<file path="config.mk">
export PLATFORM = ihp-sg13g2
export DESIGN_NAME = fft_stage_sequencer
export DESIGN_NICKNAME = d
export VERILOG_FILES = /design/src/rtl/fft_pkg.sv /design/src/rtl/fft_stage_timer.sv /design/src/rtl/fft_stage_sequencer.sv
export SDC_FILE = /design/constraint.sdc
export NUM_CORES = 1
export LEC_CHECK = 0
export BUFFER_PORTS_ARGS = -buffer_cell sg13g2_buf_2
export CAP_MARGIN = 40
export CORE_MARGIN = 20
export CORE_UTILIZATION = 56
export DETAILED_ROUTE_END_ITERATION = 8
export PLACE_DENSITY = 0.81
export SLEW_MARGIN = 30
export SYNTH_ARGS = -nofsm -noshare
export SYNTH_HDL_FRONTEND = slang
export SYNTH_SLANG_ARGS = --single-unit
</file>
<file path="constraint.sdc">
create_clock -name clk -period 1.5 [get_ports clk]
set_input_delay 0.225 -clock clk [delete_from_list [all_inputs] [get_ports clk]]
set_output_delay 0.225 -clock clk [all_outputs]
set_load 0.02 [all_outputs]
</file>
<file path="src/rtl/fft_pkg.sv">
// Shared definitions for the FFT/IFFT frame sequencer and the stage datapath.
//   fft_state_e     : sequencer state (idle, stage stepping, output window)
//   stage_count     : number of butterfly stages for a transform size
//   dwell_cycles    : cycles spent in stage k, 2^k plus the extra pipeline latency
//   dwell_cnt_width : width of a counter that can hold any stage dwell
package fft_pkg;

  typedef enum logic [1:0] {
    StIdle   = 2'd0,
    StStage  = 2'd1,
    StOutput = 2'd2
  } fft_state_e;

  function automatic int unsigned stage_count(input int unsigned nfft);
    return $clog2(nfft);
  endfunction

  function automatic int unsigned dwell_cycles(input int unsigned k,
                                               input int unsigned stage_lat);
    return (32'd1 << k) + stage_lat;
  endfunction

  function automatic int unsigned dwell_cnt_width(input int unsigned nfft,
                                                  input int unsigned stage_lat);
    return $clog2(nfft / 2 + stage_lat + 1);
  endfunction

endpackage

</file>
<file path="src/rtl/fft_stage_timer.sv">
// Dwell counter for one butterfly stage.
//   clk, rst : clock, asynchronous active-low reset
//   clear    : reload the count to zero on the next edge
//   limit    : terminal count (dwell - 1) of the active stage
//   done     : count has reached limit in this cycle
module fft_stage_timer #(
  parameter int unsigned CntW = 4
) (
  input  logic            clk,
  input  logic            rst,
  input  logic            clear,
  input  logic [CntW-1:0] limit,
  output logic            done
);

  logic [CntW-1:0] count_q;

  always_ff @(posedge clk or negedge rst) begin
    if (!rst) begin
      count_q <= '0;
    end else if (clear) begin
      count_q <= '0;
    end else begin
      count_q <= count_q + CntW'(1);
    end
  end

  assign done = (count_q == limit);

endmodule

</file>
<file path="src/rtl/fft_stage_sequencer.sv">
// Frame sequencer for the SDF mixed-radix FFT/IFFT pipeline.
// A accepted start walks a one-hot stage enable through every butterfly stage, each held for
// 2^k + STAGE_LAT cycles, then opens an NFFT-sample output window that out_hold can stall.
//   clk, rst    : clock, asynchronous active-low reset
//   start       : frame request; inverse is latched into mode_inv when it is accepted
//   out_hold    : output backpressure, registered (acts on the following output cycle)
//   start_stage : one-hot active stage, busy : frame in progress
//   end_fft     : first output-window cycle, data_valid/out_index/last_out : output stream
//   start_err   : pulses the cycle after a dropped start
// Build option: define FFT_SEQ_BACK2BACK_EN to queue one start that arrives during the
// output window and launch it directly after last_out.
module fft_stage_sequencer
  import fft_pkg::*;
#(
  parameter int unsigned NFFT      = 64,
  parameter int unsigned STAGE_LAT = 2,
  localparam int unsigned NSTAGES  = stage_count(NFFT)
) (
  input  logic               clk,
  input  logic               rst,
  input  logic               start,
  input  logic               inverse,
  input  logic               out_hold,
  output logic [NSTAGES-1:0] start_stage,
  output logic               mode_inv,
  output logic               busy,
  output logic               end_fft,
  output logic               data_valid,
  output logic [NSTAGES-1:0] out_index,
  output logic               last_out,
  output logic               start_err
);

  localparam int unsigned CntW = dwell_cnt_width(NFFT, STAGE_LAT);
  localparam logic [NSTAGES-1:0] LastIdx    = NSTAGES'(NFFT - 1);
  localparam logic [NSTAGES-1:0] FirstStage = NSTAGES'(1);

  fft_state_e         state_q;
  logic [NSTAGES-1:0] start_stage_q;
  logic [NSTAGES-1:0] out_index_q;
  logic               mode_inv_q;
  logic               busy_q;
  logic               end_fft_q;
  logic               data_valid_q;
  logic               last_out_q;
  logic               start_err_q;
`ifdef FFT_SEQ_BACK2BACK_EN
  logic               pend_q;
  logic               pend_inv_q;
`endif

  logic [CntW-1:0]    dwell_limit;
  logic               dwell_done;
  logic               timer_clear;
  logic [NSTAGES-1:0] next_idx;
  logic               next_last;

  // Terminal count of whichever stage is currently enabled.
  always_comb begin
    dwell_limit = '0;
    for (int unsigned k = 0; k < NSTAGES; k++) begin
      if (start_stage_q[k]) begin
        dwell_limit = dwell_limit | CntW'(dwell_cycles(k, STAGE_LAT) - 1);
      end
    end
  end

  // Held at zero outside STAGE so the first stage always starts from a clean count.
  assign timer_clear = (state_q != StStage) || dwell_done;

  fft_stage_timer #(
    .CntW (CntW)
  ) u_timer (
    .clk   (clk),
    .rst   (rst),
    .clear (timer_clear),
    .limit (dwell_limit),
    .done  (dwell_done)
  );

  // Index only moves past samples that were actually presented.
  assign next_idx  = out_index_q + {{(NSTAGES - 1){1'b0}}, data_valid_q};
  assign next_last = ~out_hold && (next_idx == LastIdx);

  always_ff @(posedge clk or negedge rst) begin
    if (!rst) begin
      state_q       <= StIdle;
      start_stage_q <= '0;
      out_index_q   <= '0;
      mode_inv_q    <= 1'b0;
      busy_q        <= 1'b0;
      end_fft_q     <= 1'b0;
      data_valid_q  <= 1'b0;
      last_out_q    <= 1'b0;
      start_err_q   <= 1'b0;
`ifdef FFT_SEQ_BACK2BACK_EN
      pend_q        <= 1'b0;
      pend_inv_q    <= 1'b0;
`endif
    end else begin
      end_fft_q   <= 1'b0;
      start_err_q <= 1'b0;
      unique case (state_q)
        StIdle: begin
          if (start) begin
            state_q       <= StStage;
            start_stage_q <= FirstStage;
            busy_q        <= 1'b1;
            mode_inv_q    <= inverse;
          end
        end
        StStage: begin
          start_err_q <= start;
          if (dwell_done) begin
            if (start_stage_q[NSTAGES-1]) begin
              state_q       <= StOutput;
              start_stage_q <= '0;
              end_fft_q     <= 1'b1;
              data_valid_q  <= ~out_hold;
              out_index_q   <= '0;
              last_out_q    <= 1'b0;
            end else begin
              start_stage_q <= start_stage_q << 1;
            end
          end
        end
        StOutput: begin
`ifdef FFT_SEQ_BACK2BACK_EN
          start_err_q <= start & pend_q;
          if (last_out_q) begin
            data_valid_q <= 1'b0;
            last_out_q   <= 1'b0;
            out_index_q  <= '0;
            pend_q       <= 1'b0;
            // A start on the final output cycle is taken as if it had been queued.
            if (pend_q || start) begin
              state_q       <= StStage;
              start_stage_q <= FirstStage;
              mode_inv_q    <= pend_q ? pend_inv_q : inverse;
            end else begin
              state_q <= StIdle;
              busy_q  <= 1'b0;
            end
          end else begin
            if (start && !pend_q) begin
              pend_q     <= 1'b1;
              pend_inv_q <= inverse;
            end
            data_valid_q <= ~out_hold;
            out_index_q  <= next_idx;
            last_out_q   <= next_last;
          end
`else
          start_err_q <= start;
          if (last_out_q) begin
            state_q      <= StIdle;
            busy_q       <= 1'b0;
            data_valid_q <= 1'b0;
            last_out_q   <= 1'b0;
            out_index_q  <= '0;
          end else begin
            data_valid_q <= ~out_hold;
            out_index_q  <= next_idx;
            last_out_q   <= next_last;
          end
`endif
        end
        default: begin
          state_q <= StIdle;
          busy_q  <= 1'b0;
        end
      endcase
    end
  end

  assign start_stage = start_stage_q;
  assign mode_inv    = mode_inv_q;
  assign busy        = busy_q;
  assign end_fft     = end_fft_q;
  assign data_valid  = data_valid_q;
  assign out_index   = out_index_q;
  assign last_out    = last_out_q;
  assign start_err   = start_err_q;

endmodule

</file>
==> impl_metrics.ini, run 1 <==
[final_layout]
final_cell_mix = 27 x buf_2, 26 x dfrbpq_1, 15 x nor2_1, 11 x inv_1
stdcell_area_sq_um = 2716
areaGrowthSynthToFinish_pct = 10.72
layout-drive-gt1-share_pct = 18.71
final_common_cell = buf_2
nets = 176
n_antenna_cell = 0

[die]
die_w_microns = 106.2
coreArea_sq_um = 3977
rows = 16
taps = 0
start_util_pct = 61.68
pin_count = 23
die_area_sq_um = 11280
die_y_microns = 106.2

[drt]
wl_per_cell_microns = 23.26
totalWireLength_microns = 3978
drt-vias-per-instance = 6.070
vias = 1038
firstDrtPassIters = 4
postRouteAntennaNets = 0
remaining_drc_errors = 0
first_iter_violations = 48

[timing]
fin_ws_ns = 0.1902
finalCritPeriodShare_pct = 87.32
final.setup.tns_ns = 0
max_slew_margin_pct = 85.99
whs_ns = 0.1920
rsz0062_at_grt = false
worst_pin_slew_ns = 0.3513
fin_skew_ns = 0.005124
hold_viol = 0
drv_fanout = 0
setup_violations = 0
fmax_mhz = 763.5
slew_violations = 0
min_period_ns = 1.310

[power]
total_leakage_power_nw = 92.07
ir_worst_vdd_mv = 2.386
power_density_nw_per_um2 = 422.7

[grt]
track_usage_pct = 5.197
grt_overflow = 0
grt_pass1_wl_microns = 6278
grt_max_degree = 9
grt_antenna_before_repair = 0
grt_pass1_vias = 1052

[clocking]
cts_tree = done
insertion_delay_ns = 0.20
cts_setup_buffers = 0
cts_buffers = 5
htreeDepth = 2
clk_path_buf_depth = 2
clock_sinks = 26
hold_buffers = 0
cts_root_buf = buf_2
clk_pin_slew_ns = 0.07
ctsResizeCount = 0

[place]
place_area_sq_um = 2660
place_ws_ns = 0.2150
io_buffers = 22
hpwl_microns = 2956
place_congestion = 0.4927

[synthesis]
avgSynthCellArea_sq_um = 17.40
yosysWarnings = 1
synth.cell_area_sq_um = 2453
ys_ff_latch = 26
synth_nets = 146
syn_inst = 141
yosysSeqAreaShare_pct = 51.92
synthDistinctLibCells = 29

[worst_setup_path]
crit_arrival_ns = 1.40
path_max_fanout = 8
worstSetupPathType = flop to flop
endpoint_kind = flop
cp.required_ns = 1.59
cp-start-kind = flop

[worst_hold_path]
hold_path.class = input pin to flop

[flow_run]
max_cap_violations = 0

[outcome]
status = finished clean
## worst paths after layout
check,cells past startpoint,from,slack [ns],endpoint
setup / recovery,5,start_stage[5],0.19,start_stage[1]
hold / removal,3,start,0.19,start_err
setup reg to reg,5,start_stage[5],0.19,start_stage[1]
hold reg to reg,1,mode_inv,0.33,mode_inv
max in group asynchronous,2,rst,0.95,mode_inv
min in group asynchronous,1,rst,0.27,out_index[1]
## metrics by stage
step | util, % | std cells | power, mW
global placement | 66.88 | 164 | 0.9602
finish | 68.29 | 171 | 1.148
global route | 68.29 | 171 | 1.182
CTS | 68.29 | 171 | 1.157
detailed placement | 66.88 | 164 | 0.9610
floorplan | - | 141 | 0.9426
## where the power goes
group          internal (mW)  switching, mW
registers              0.913        0.00225
logic                0.00941         0.0167
clock network         0.0711          0.135
total                  0.994          0.154
## cell usage after synthesis
| master | n | area, sq um |
|---|---|---|
| and4_1 | 1 | 14.52 |
| mux2_1 | 6 | 108.9 |
| a21o_1 | 6 | 76.20 |
| dfrbpq_1 | 26 | 1274 |
| nor2b_1 | 7 | 63.50 |
| and2_1 | 8 | 72.58 |
| xnor2_1 | 4 | 58.06 |
| nand2_2 | 1 | 10.89 |
| o21ai_1 | 6 | 54.43 |
| buf_1 | 2 | 14.52 |
| nor3_2 | 1 | 16.33 |
| nor3_1 | 3 | 27.22 |
| or4_1 | 1 | 14.52 |
| nor4_1 | 2 | 21.77 |
| and3_1 | 2 | 25.40 |
| a21oi_1 | 3 | 27.22 |
| nand4_1 | 1 | 10.89 |
| or3_1 | 3 | 38.10 |
| and4_2 | 1 | 16.33 |
| a21oi_2 | 1 | 14.52 |
| nand2_1 | 7 | 50.80 |
| a221oi_1 | 2 | 29.03 |
| or2_1 | 1 | 9.072 |
| inv_1 | 9 | 48.99 |
| nand2b_1 | 7 | 63.50 |
| nor2b_2 | 1 | 12.70 |
| nor2_1 | 15 | 108.9 |
| xor2_1 | 8 | 116.1 |
| nand3_1 | 6 | 54.43 |
## metal layers
| metal | global-route usage (%) | up-vias | part of all wire (%) | wire (microns) |
|---|---|---|---|---|
| Metal1 | - | 552 | - | - |
| Metal2 | 12.70 | 473 | 53 | 2089 |
| Metal3 | 8.591 | 13 | 45 | 1808 |
| Metal4 | 0 | 0 | 2.0 | 79 |
| Metal5 | 0 | - | 0 | 0 |
## critical path: stages, from the launching register on
cell,delay [ns]
dfrbpq_1,0.26
nor4_1,0.20
nor2b_2,0.17
xnor2_1,0.10
nor3_2,0.25
mux2_1,0.22
## logic make-up after synthesis
group           share of synthesized area, %
compound gates                         8.210
xor+xnor                               7.101
buf+inv                                2.589
flops                                  51.92
mux                                    4.438
simple gates                           25.74
## registers in the layout (all words and copies together) (netlist names)
name,flops
start_stage,6
start_err,1
out_index,6
busy,1
last_out,1
end_fft,1
data_valid,1
u_timer.count_q,6
state_q,2
mode_inv,1
## final cells by class
type | instances | area, sq um
clock buffers | 5 | 45.36
clock inverters | 2 | 10.89
multi-input cells | 104 | 1116
fillers | 195 | 1261
repair buffers | 25 | 221.4
inverters | 9 | 48.99
flip-flops and latches | 26 | 1274
No activity file was read; power rests on OpenSTA's default activity.
==> inputs of run 2 (changes only) <==
- CORE_UTILIZATION: 56 -> 50
- PLACE_DENSITY: 0.81 -> 0.73
- SLEW_MARGIN: 30 -> unset
==> run 2 against run 1 <==
Die area rose by 7.4%. Final area rose by 1.3%. Worst setup slack improved by 0.032 ns. Critical path type unchanged. Highest routed layer unchanged.
==> impl_metrics.ini, run 2 (same netlist as run 1, synthesis figures left out) <==
[worst_setup_path]
cp.required_ns = 1.58
worst_path_max_delay_cell = nor3_2
cp-endpoint = start_stage[3]
crit_family = simple AND/OR/NAND/NOR gates
cp_cell_sequence = nor4_1 -> nor2b_2 -> xnor2_1 -> nor3_2 -> mux2_1
slowest_delay_ns = 0.26
cp-start-kind = flop
reg2reg_slack_ns = 0.22
startpoint = start_stage[5]
crit_arrival_ns = 1.36
path_max_fanout = 8
r2r_start = start_stage[5]
r2r-end = start_stage[3]
critPathBufInv = 0
worstSetupPathType = flop to flop
reg2reg_depth = 5
endpoint_kind = flop
cp_num_cells = 5

[timing]
final.setup.tns_ns = 0
drv_fanout = 0
rsz0062_at_grt = false
fmax_mhz = 782.6
hold_viol = 0
finalCritPeriodShare_pct = 85.19
fin_skew_ns = 0.002682
worst_pin_slew_ns = 0.3709
slew_violations = 0
max_slew_margin_pct = 85.21
min_period_ns = 1.278
setup_violations = 0

[drt]
wl_per_cell_microns = 24.01
first_iter_violations = 27
firstDrtPassIters = 4
totalWireLength_microns = 4130
drt-vias-per-instance = 6.035
postRouteAntennaNets = 0
vias = 1038
remaining_drc_errors = 0

[die]
start_util_pct = 54.85
pin_count = 23
die_y_microns = 110.0
rows = 17
taps = 0
coreArea_sq_um = 4473
die_area_sq_um = 12110
die_w_microns = 110.0

[grt]
grt_pass1_wl_microns = 6739
grt_pass1_vias = 1098
grt_overflow = 0
grt_max_degree = 9
track_usage_pct = 4.951
grt_antenna_before_repair = 0

[flow_run]
max_cap_violations = 0

[final_layout]
register_area_sq_um = 1274
n_antenna_cell = 0
multiInputGateArea_sq_um = 1116
areaGrowthSynthToFinish_pct = 12.13
layout-drive-gt1-share_pct = 18.60
nets = 177
final_cell_mix = 26 x dfrbpq_1, 22 x buf_2, 15 x nor2_1, 11 x inv_1
nFillCells = 240
stdcell_area_sq_um = 2751
final_common_cell = dfrbpq_1

[outcome]
status = finished clean

[power]
p_sw_share_pct = 13.57
pwr-share-seq_pct = 75.4
total_leakage_power_nw = 119.5
combinationalPowerShare_pct = 2.2
p_clk_share_pct = 22.4
ir_worst_vdd_mv = 3.113
p_switching_mw = 0.1660
power_density_nw_per_um2 = 444.5
intPower_mw = 1.057

[place]
io_buffers = 22
hpwl_microns = 3116
place_area_sq_um = 2667
place_congestion = 0.5209

[clocking]
clk_path_buf_depth = 2
htreeDepth = 2
cts_buffers = 5
insertion_delay_ns = 0.19
cts_tree = done
cts_root_buf = buf_4
clk_pin_slew_ns = 0.05
hold_buffers = 0
ctsResizeCount = 0
cts_setup_buffers = 0
clock_sinks = 26

[worst_hold_path]
min_delay_path_depth = 3
hold_path.class = input pin to flop
run 2: worst reg2reg max path: stages, from the launching register on:
cell and delay (ns):
dfrbpq_1 0.24, nor4_1 0.17, nor2b_2 0.16, xnor2_1 0.11, nor3_2 0.26, mux2_1 0.22
run 2: worst min path at each step:
stage | start | end
floorplan | state_q[0] | busy
global placement | busy | busy
detailed placement | state_q[0] | busy
CTS | start | start_err
global route | inverse | mode_inv
finish | start | start_err
run 2: layout make-up:
type | count | area share [%]
flip-flops and latches | 26 | 46.31
multi-input cells | 104 | 40.57
repair buffers | 26 | 8.311
clock buffers | 5 | 2.639
inverters | 9 | 1.781
clock inverters | 2 | 0.3958
run 2: stage by stage:
step	cells	power (mW)	utilization [%]	worst slack [ns]	hold WS [ns]
3_3_place_gp	165	0.9609	59.63	0.2864	0.3065
5_1_grt	172	1.256	61.50	0.08033	0.2141
2_1_floorplan	141	0.9426	-	0.3120	0.2835
4_1_cts	172	1.229	61.50	0.2149	0.2111
6_report	172	1.223	61.50	0.2221	0.2035
3_5_place_dp	165	0.9618	59.63	0.2264	0.3038
run 2: layer usage:
layer / routed length, microns / share of wire [%] / vias up / GRT usage (%)
Metal1: - / - / 558 / -
Metal2: 2239 / 54 / 467 / 12.37
Metal3: 1833 / 44 / 13 / 7.976
Metal4: 57 / 1.4 / 0 / 0
Metal5: 0 / 0 / - / 0
run 2: power groups by stage:
stage	logic, mW	clock network (mW)	registers (mW)
2_1_floorplan	0.00570	0	0.937
3_3_place_gp	0.0266	0	0.934
3_5_place_dp	0.0275	0	0.934
4_1_cts	0.0274	0.280	0.922
5_1_grt	0.0298	0.306	0.921
6_report	0.0267	0.274	0.922
==> inputs of run 3 (changes only) <==
- ABC_AREA: unset -> 1
==> run 3 against run 2 <==
Maximum frequency up 2.1%. Clock skew grew 0.0074 ns. Largest power group unchanged. Sequential share of layout area rose by 2.3 points. Sequential power is 0.8% lower. Power fell by 6.1%. Critical path type unchanged. Global-route usage down 0.087 points. Critical path depth rose by 4.
==> impl_metrics.ini, run 3 <==
[outcome]
status = finished clean

[clocking]
cts_setup_buffers = 0
cts_tree = done
insertion_delay_ns = 0.20
clk_path_buf_depth = 2
cts_root_buf = buf_2
clock_sinks = 26
hold_buffers = 0
cts_buffers = 5
ctsResizeCount = 0
clk_pin_slew_ns = 0.07
htreeDepth = 2

[die]
taps = 0
die_area_sq_um = 11900
die_w_microns = 109.1
coreArea_sq_um = 4411
rows = 17
pin_count = 23
die_y_microns = 109.1
start_util_pct = 54.09

[drt]
postRouteAntennaNets = 0
remaining_drc_errors = 0
wl_metal4_microns = 94
firstDrtPassIters = 4
drt-vias-per-instance = 5.678
totalWireLength_microns = 3879
wl_per_cell_microns = 21.20
first_iter_violations = 73
wl_metal3_microns = 1697
wl_metal2_microns = 2087
vias = 1039

[timing]
hold_viol = 0
fmax_mhz = 799.4
drv_fanout = 0
worst_pin_slew_ns = 0.2268
max_slew_margin_pct = 90.96
final.setup.tns_ns = 0
fin_ws_ns = 0.2490
finalCritPeriodShare_pct = 83.40
min_period_ns = 1.251
slew_violations = 0
fin_skew_ns = 0.01007
whs_ns = 0.1932
setup_violations = 0
rsz0062_at_grt = false

[power]
power_density_nw_per_um2 = 437.9
p_switching_mw = 0.1557
combinationalPowerShare_pct = 1.7
p_clk_share_pct = 18.6
total_leakage_power_nw = 124.2
intPower_mw = 0.9922
total_power_mw = 1.148
p_sw_share_pct = 13.56
ir_worst_vdd_mv = 2.315
pwr-share-seq_pct = 79.7

[place]
place_area_sq_um = 2566
hpwl_microns = 3098
place_ws_ns = 0.2834
placedCellCount = 176
place_congestion = 0.5219
io_buffers = 22

[worst_hold_path]
min_from = start
hold_path.class = input pin to flop

[worst_setup_path]
worstSetupPathType = flop to flop
r2r_start = start_stage[1]
cp-start-kind = flop
cp_cell_sequence = nor2_2 -> xor2_1 -> nand2_1 -> nor2b_2 -> nand4_1 -> buf_1 -> nand2_1 -> nand2_1 -> nand2_1
slowest_delay_ns = 0.25
worst_path_max_delay_cell = dfrbpq_1
reg2reg_slack_ns = 0.25
startpoint = start_stage[1]
path_max_fanout = 8
cpMostUsedCell = nand2_1
endpoint_kind = flop
cp.required_ns = 1.58
crit_arrival_ns = 1.33

[final_layout]
fin_cells = 183
areaGrowthSynthToFinish_pct = 9.886
fin_util_pct = 59.44
n_antenna_cell = 0
final_cell_mix = 30 x nand2_1, 27 x buf_2, 26 x dfrbpq_1, 20 x inv_1
layout-drive-gt1-share_pct = 19.13
final_common_cell = nand2_1
register_area_sq_um = 1274
stdcell_area_sq_um = 2622
nFillCells = 238
nets = 188
multiInputGateArea_sq_um = 932.6

[synthesis]
avgSynthCellArea_sq_um = 15.80
synth.cell_area_sq_um = 2386
synth_commonest_cells = 30 x nand2_1, 26 x dfrbpq_1, 18 x inv_1
yosysSeqAreaShare_pct = 53.38
yosysWarnings = 1
yosys-top-cells-area = dfrbpq_1 53%, nand2_1 9.1%, nand3_1 5.7%
synthDistinctLibCells = 25
synth_top_flop_cell = dfrbpq_1
synth_most_common_cell = nand2_1
synth_top_area_cell = dfrbpq_1
ys_ff_latch = 26
synth_nets = 156
yosysTopAreaCellShare_pct = 53.38
syn_inst = 151

[grt]
grt_pass1_wl_microns = 6523
grt_max_degree = 9
track_usage_pct = 4.864
grt_pass1_vias = 1042
grt_antenna_before_repair = 0
grt_overflow = 0

[flow_run]
max_cap_violations = 0
-- run 3: cell types whose count changed after synthesis, moves of 5 or more --
cell | before | now
mux2_1 | 6 | 1
and2_1 | 8 | 0
inv_1 | 9 | 18
a21o_1 | 6 | 1
nand2_1 | 7 | 30
nor2b_1 | 7 | 0
nand3_1 | 6 | 15
-- run 3: cells by family (layout without fill, tap and decap cells) --
| kind of cell | Yosys count | in the layout | share of synthesized area, % |
|---|---|---|---|
| buffers and inverters | 23 | 55 | 7.529 |
| flip-flops | 26 | 26 | 53.38 |
| AO/OA/AOI/OAI | 11 | 11 | 4.335 |
| AND/OR/NAND/NOR | 81 | 81 | 28.52 |
| XOR/XNOR | 9 | 9 | 5.475 |
| multiplexers | 1 | 1 | 0.7605 |
-- run 3: cell type report --
cell class,instances,share of cell area (%)
Clock inverter,2,0.4152
Clock buffer,5,1.730
Timing Repair Buffer,29,9.550
Inverter,19,4.152
Sequential cell,26,48.58
Multi-Input combinational cell,102,35.57
-- run 3: routing by layer --
| metal | part of all wire (%) | up-vias | global-route usage (%) |
|---|---|---|---|
| Metal5 | 0 | - | 0 |
| Metal2 | 54 | 460 | 12.44 |
| Metal1 | - | 560 | - |
| Metal3 | 44 | 19 | 7.615 |
| Metal4 | 2.4 | 0 | 0 |
-- run 3: worst paths after layout --
| check | end | cells past startpoint |
|---|---|---|
| min in group asynchronous | out_index[3] | 1 |
| worst min register to register | busy | 2 |
| worst max-delay path | data_valid | 9 |
| worst max register to register | data_valid | 9 |
| max in group asynchronous | u_timer.count_q[2] | 2 |
| worst min-delay path | start_err | 3 |
-- run 3: power by group through the flow --
stage	Sequential (mW)	Combinational (mW)	Clock [mW]
final	0.915	0.0193	0.213
after global routing	0.912	0.0217	0.250
after CTS	0.915	0.0200	0.220
after detailed placement	0.936	0.0198	0
after global placement	0.936	0.0196	0
after floorplan	0.938	0.00145	0
-- run 3: critical path: cells and delay by family (launching register included) --
family,cells,cell delay [ns]
simple gates,7,0.59
flops,1,0.25
buf+inv,1,0.19
xor+xnor,1,0.11
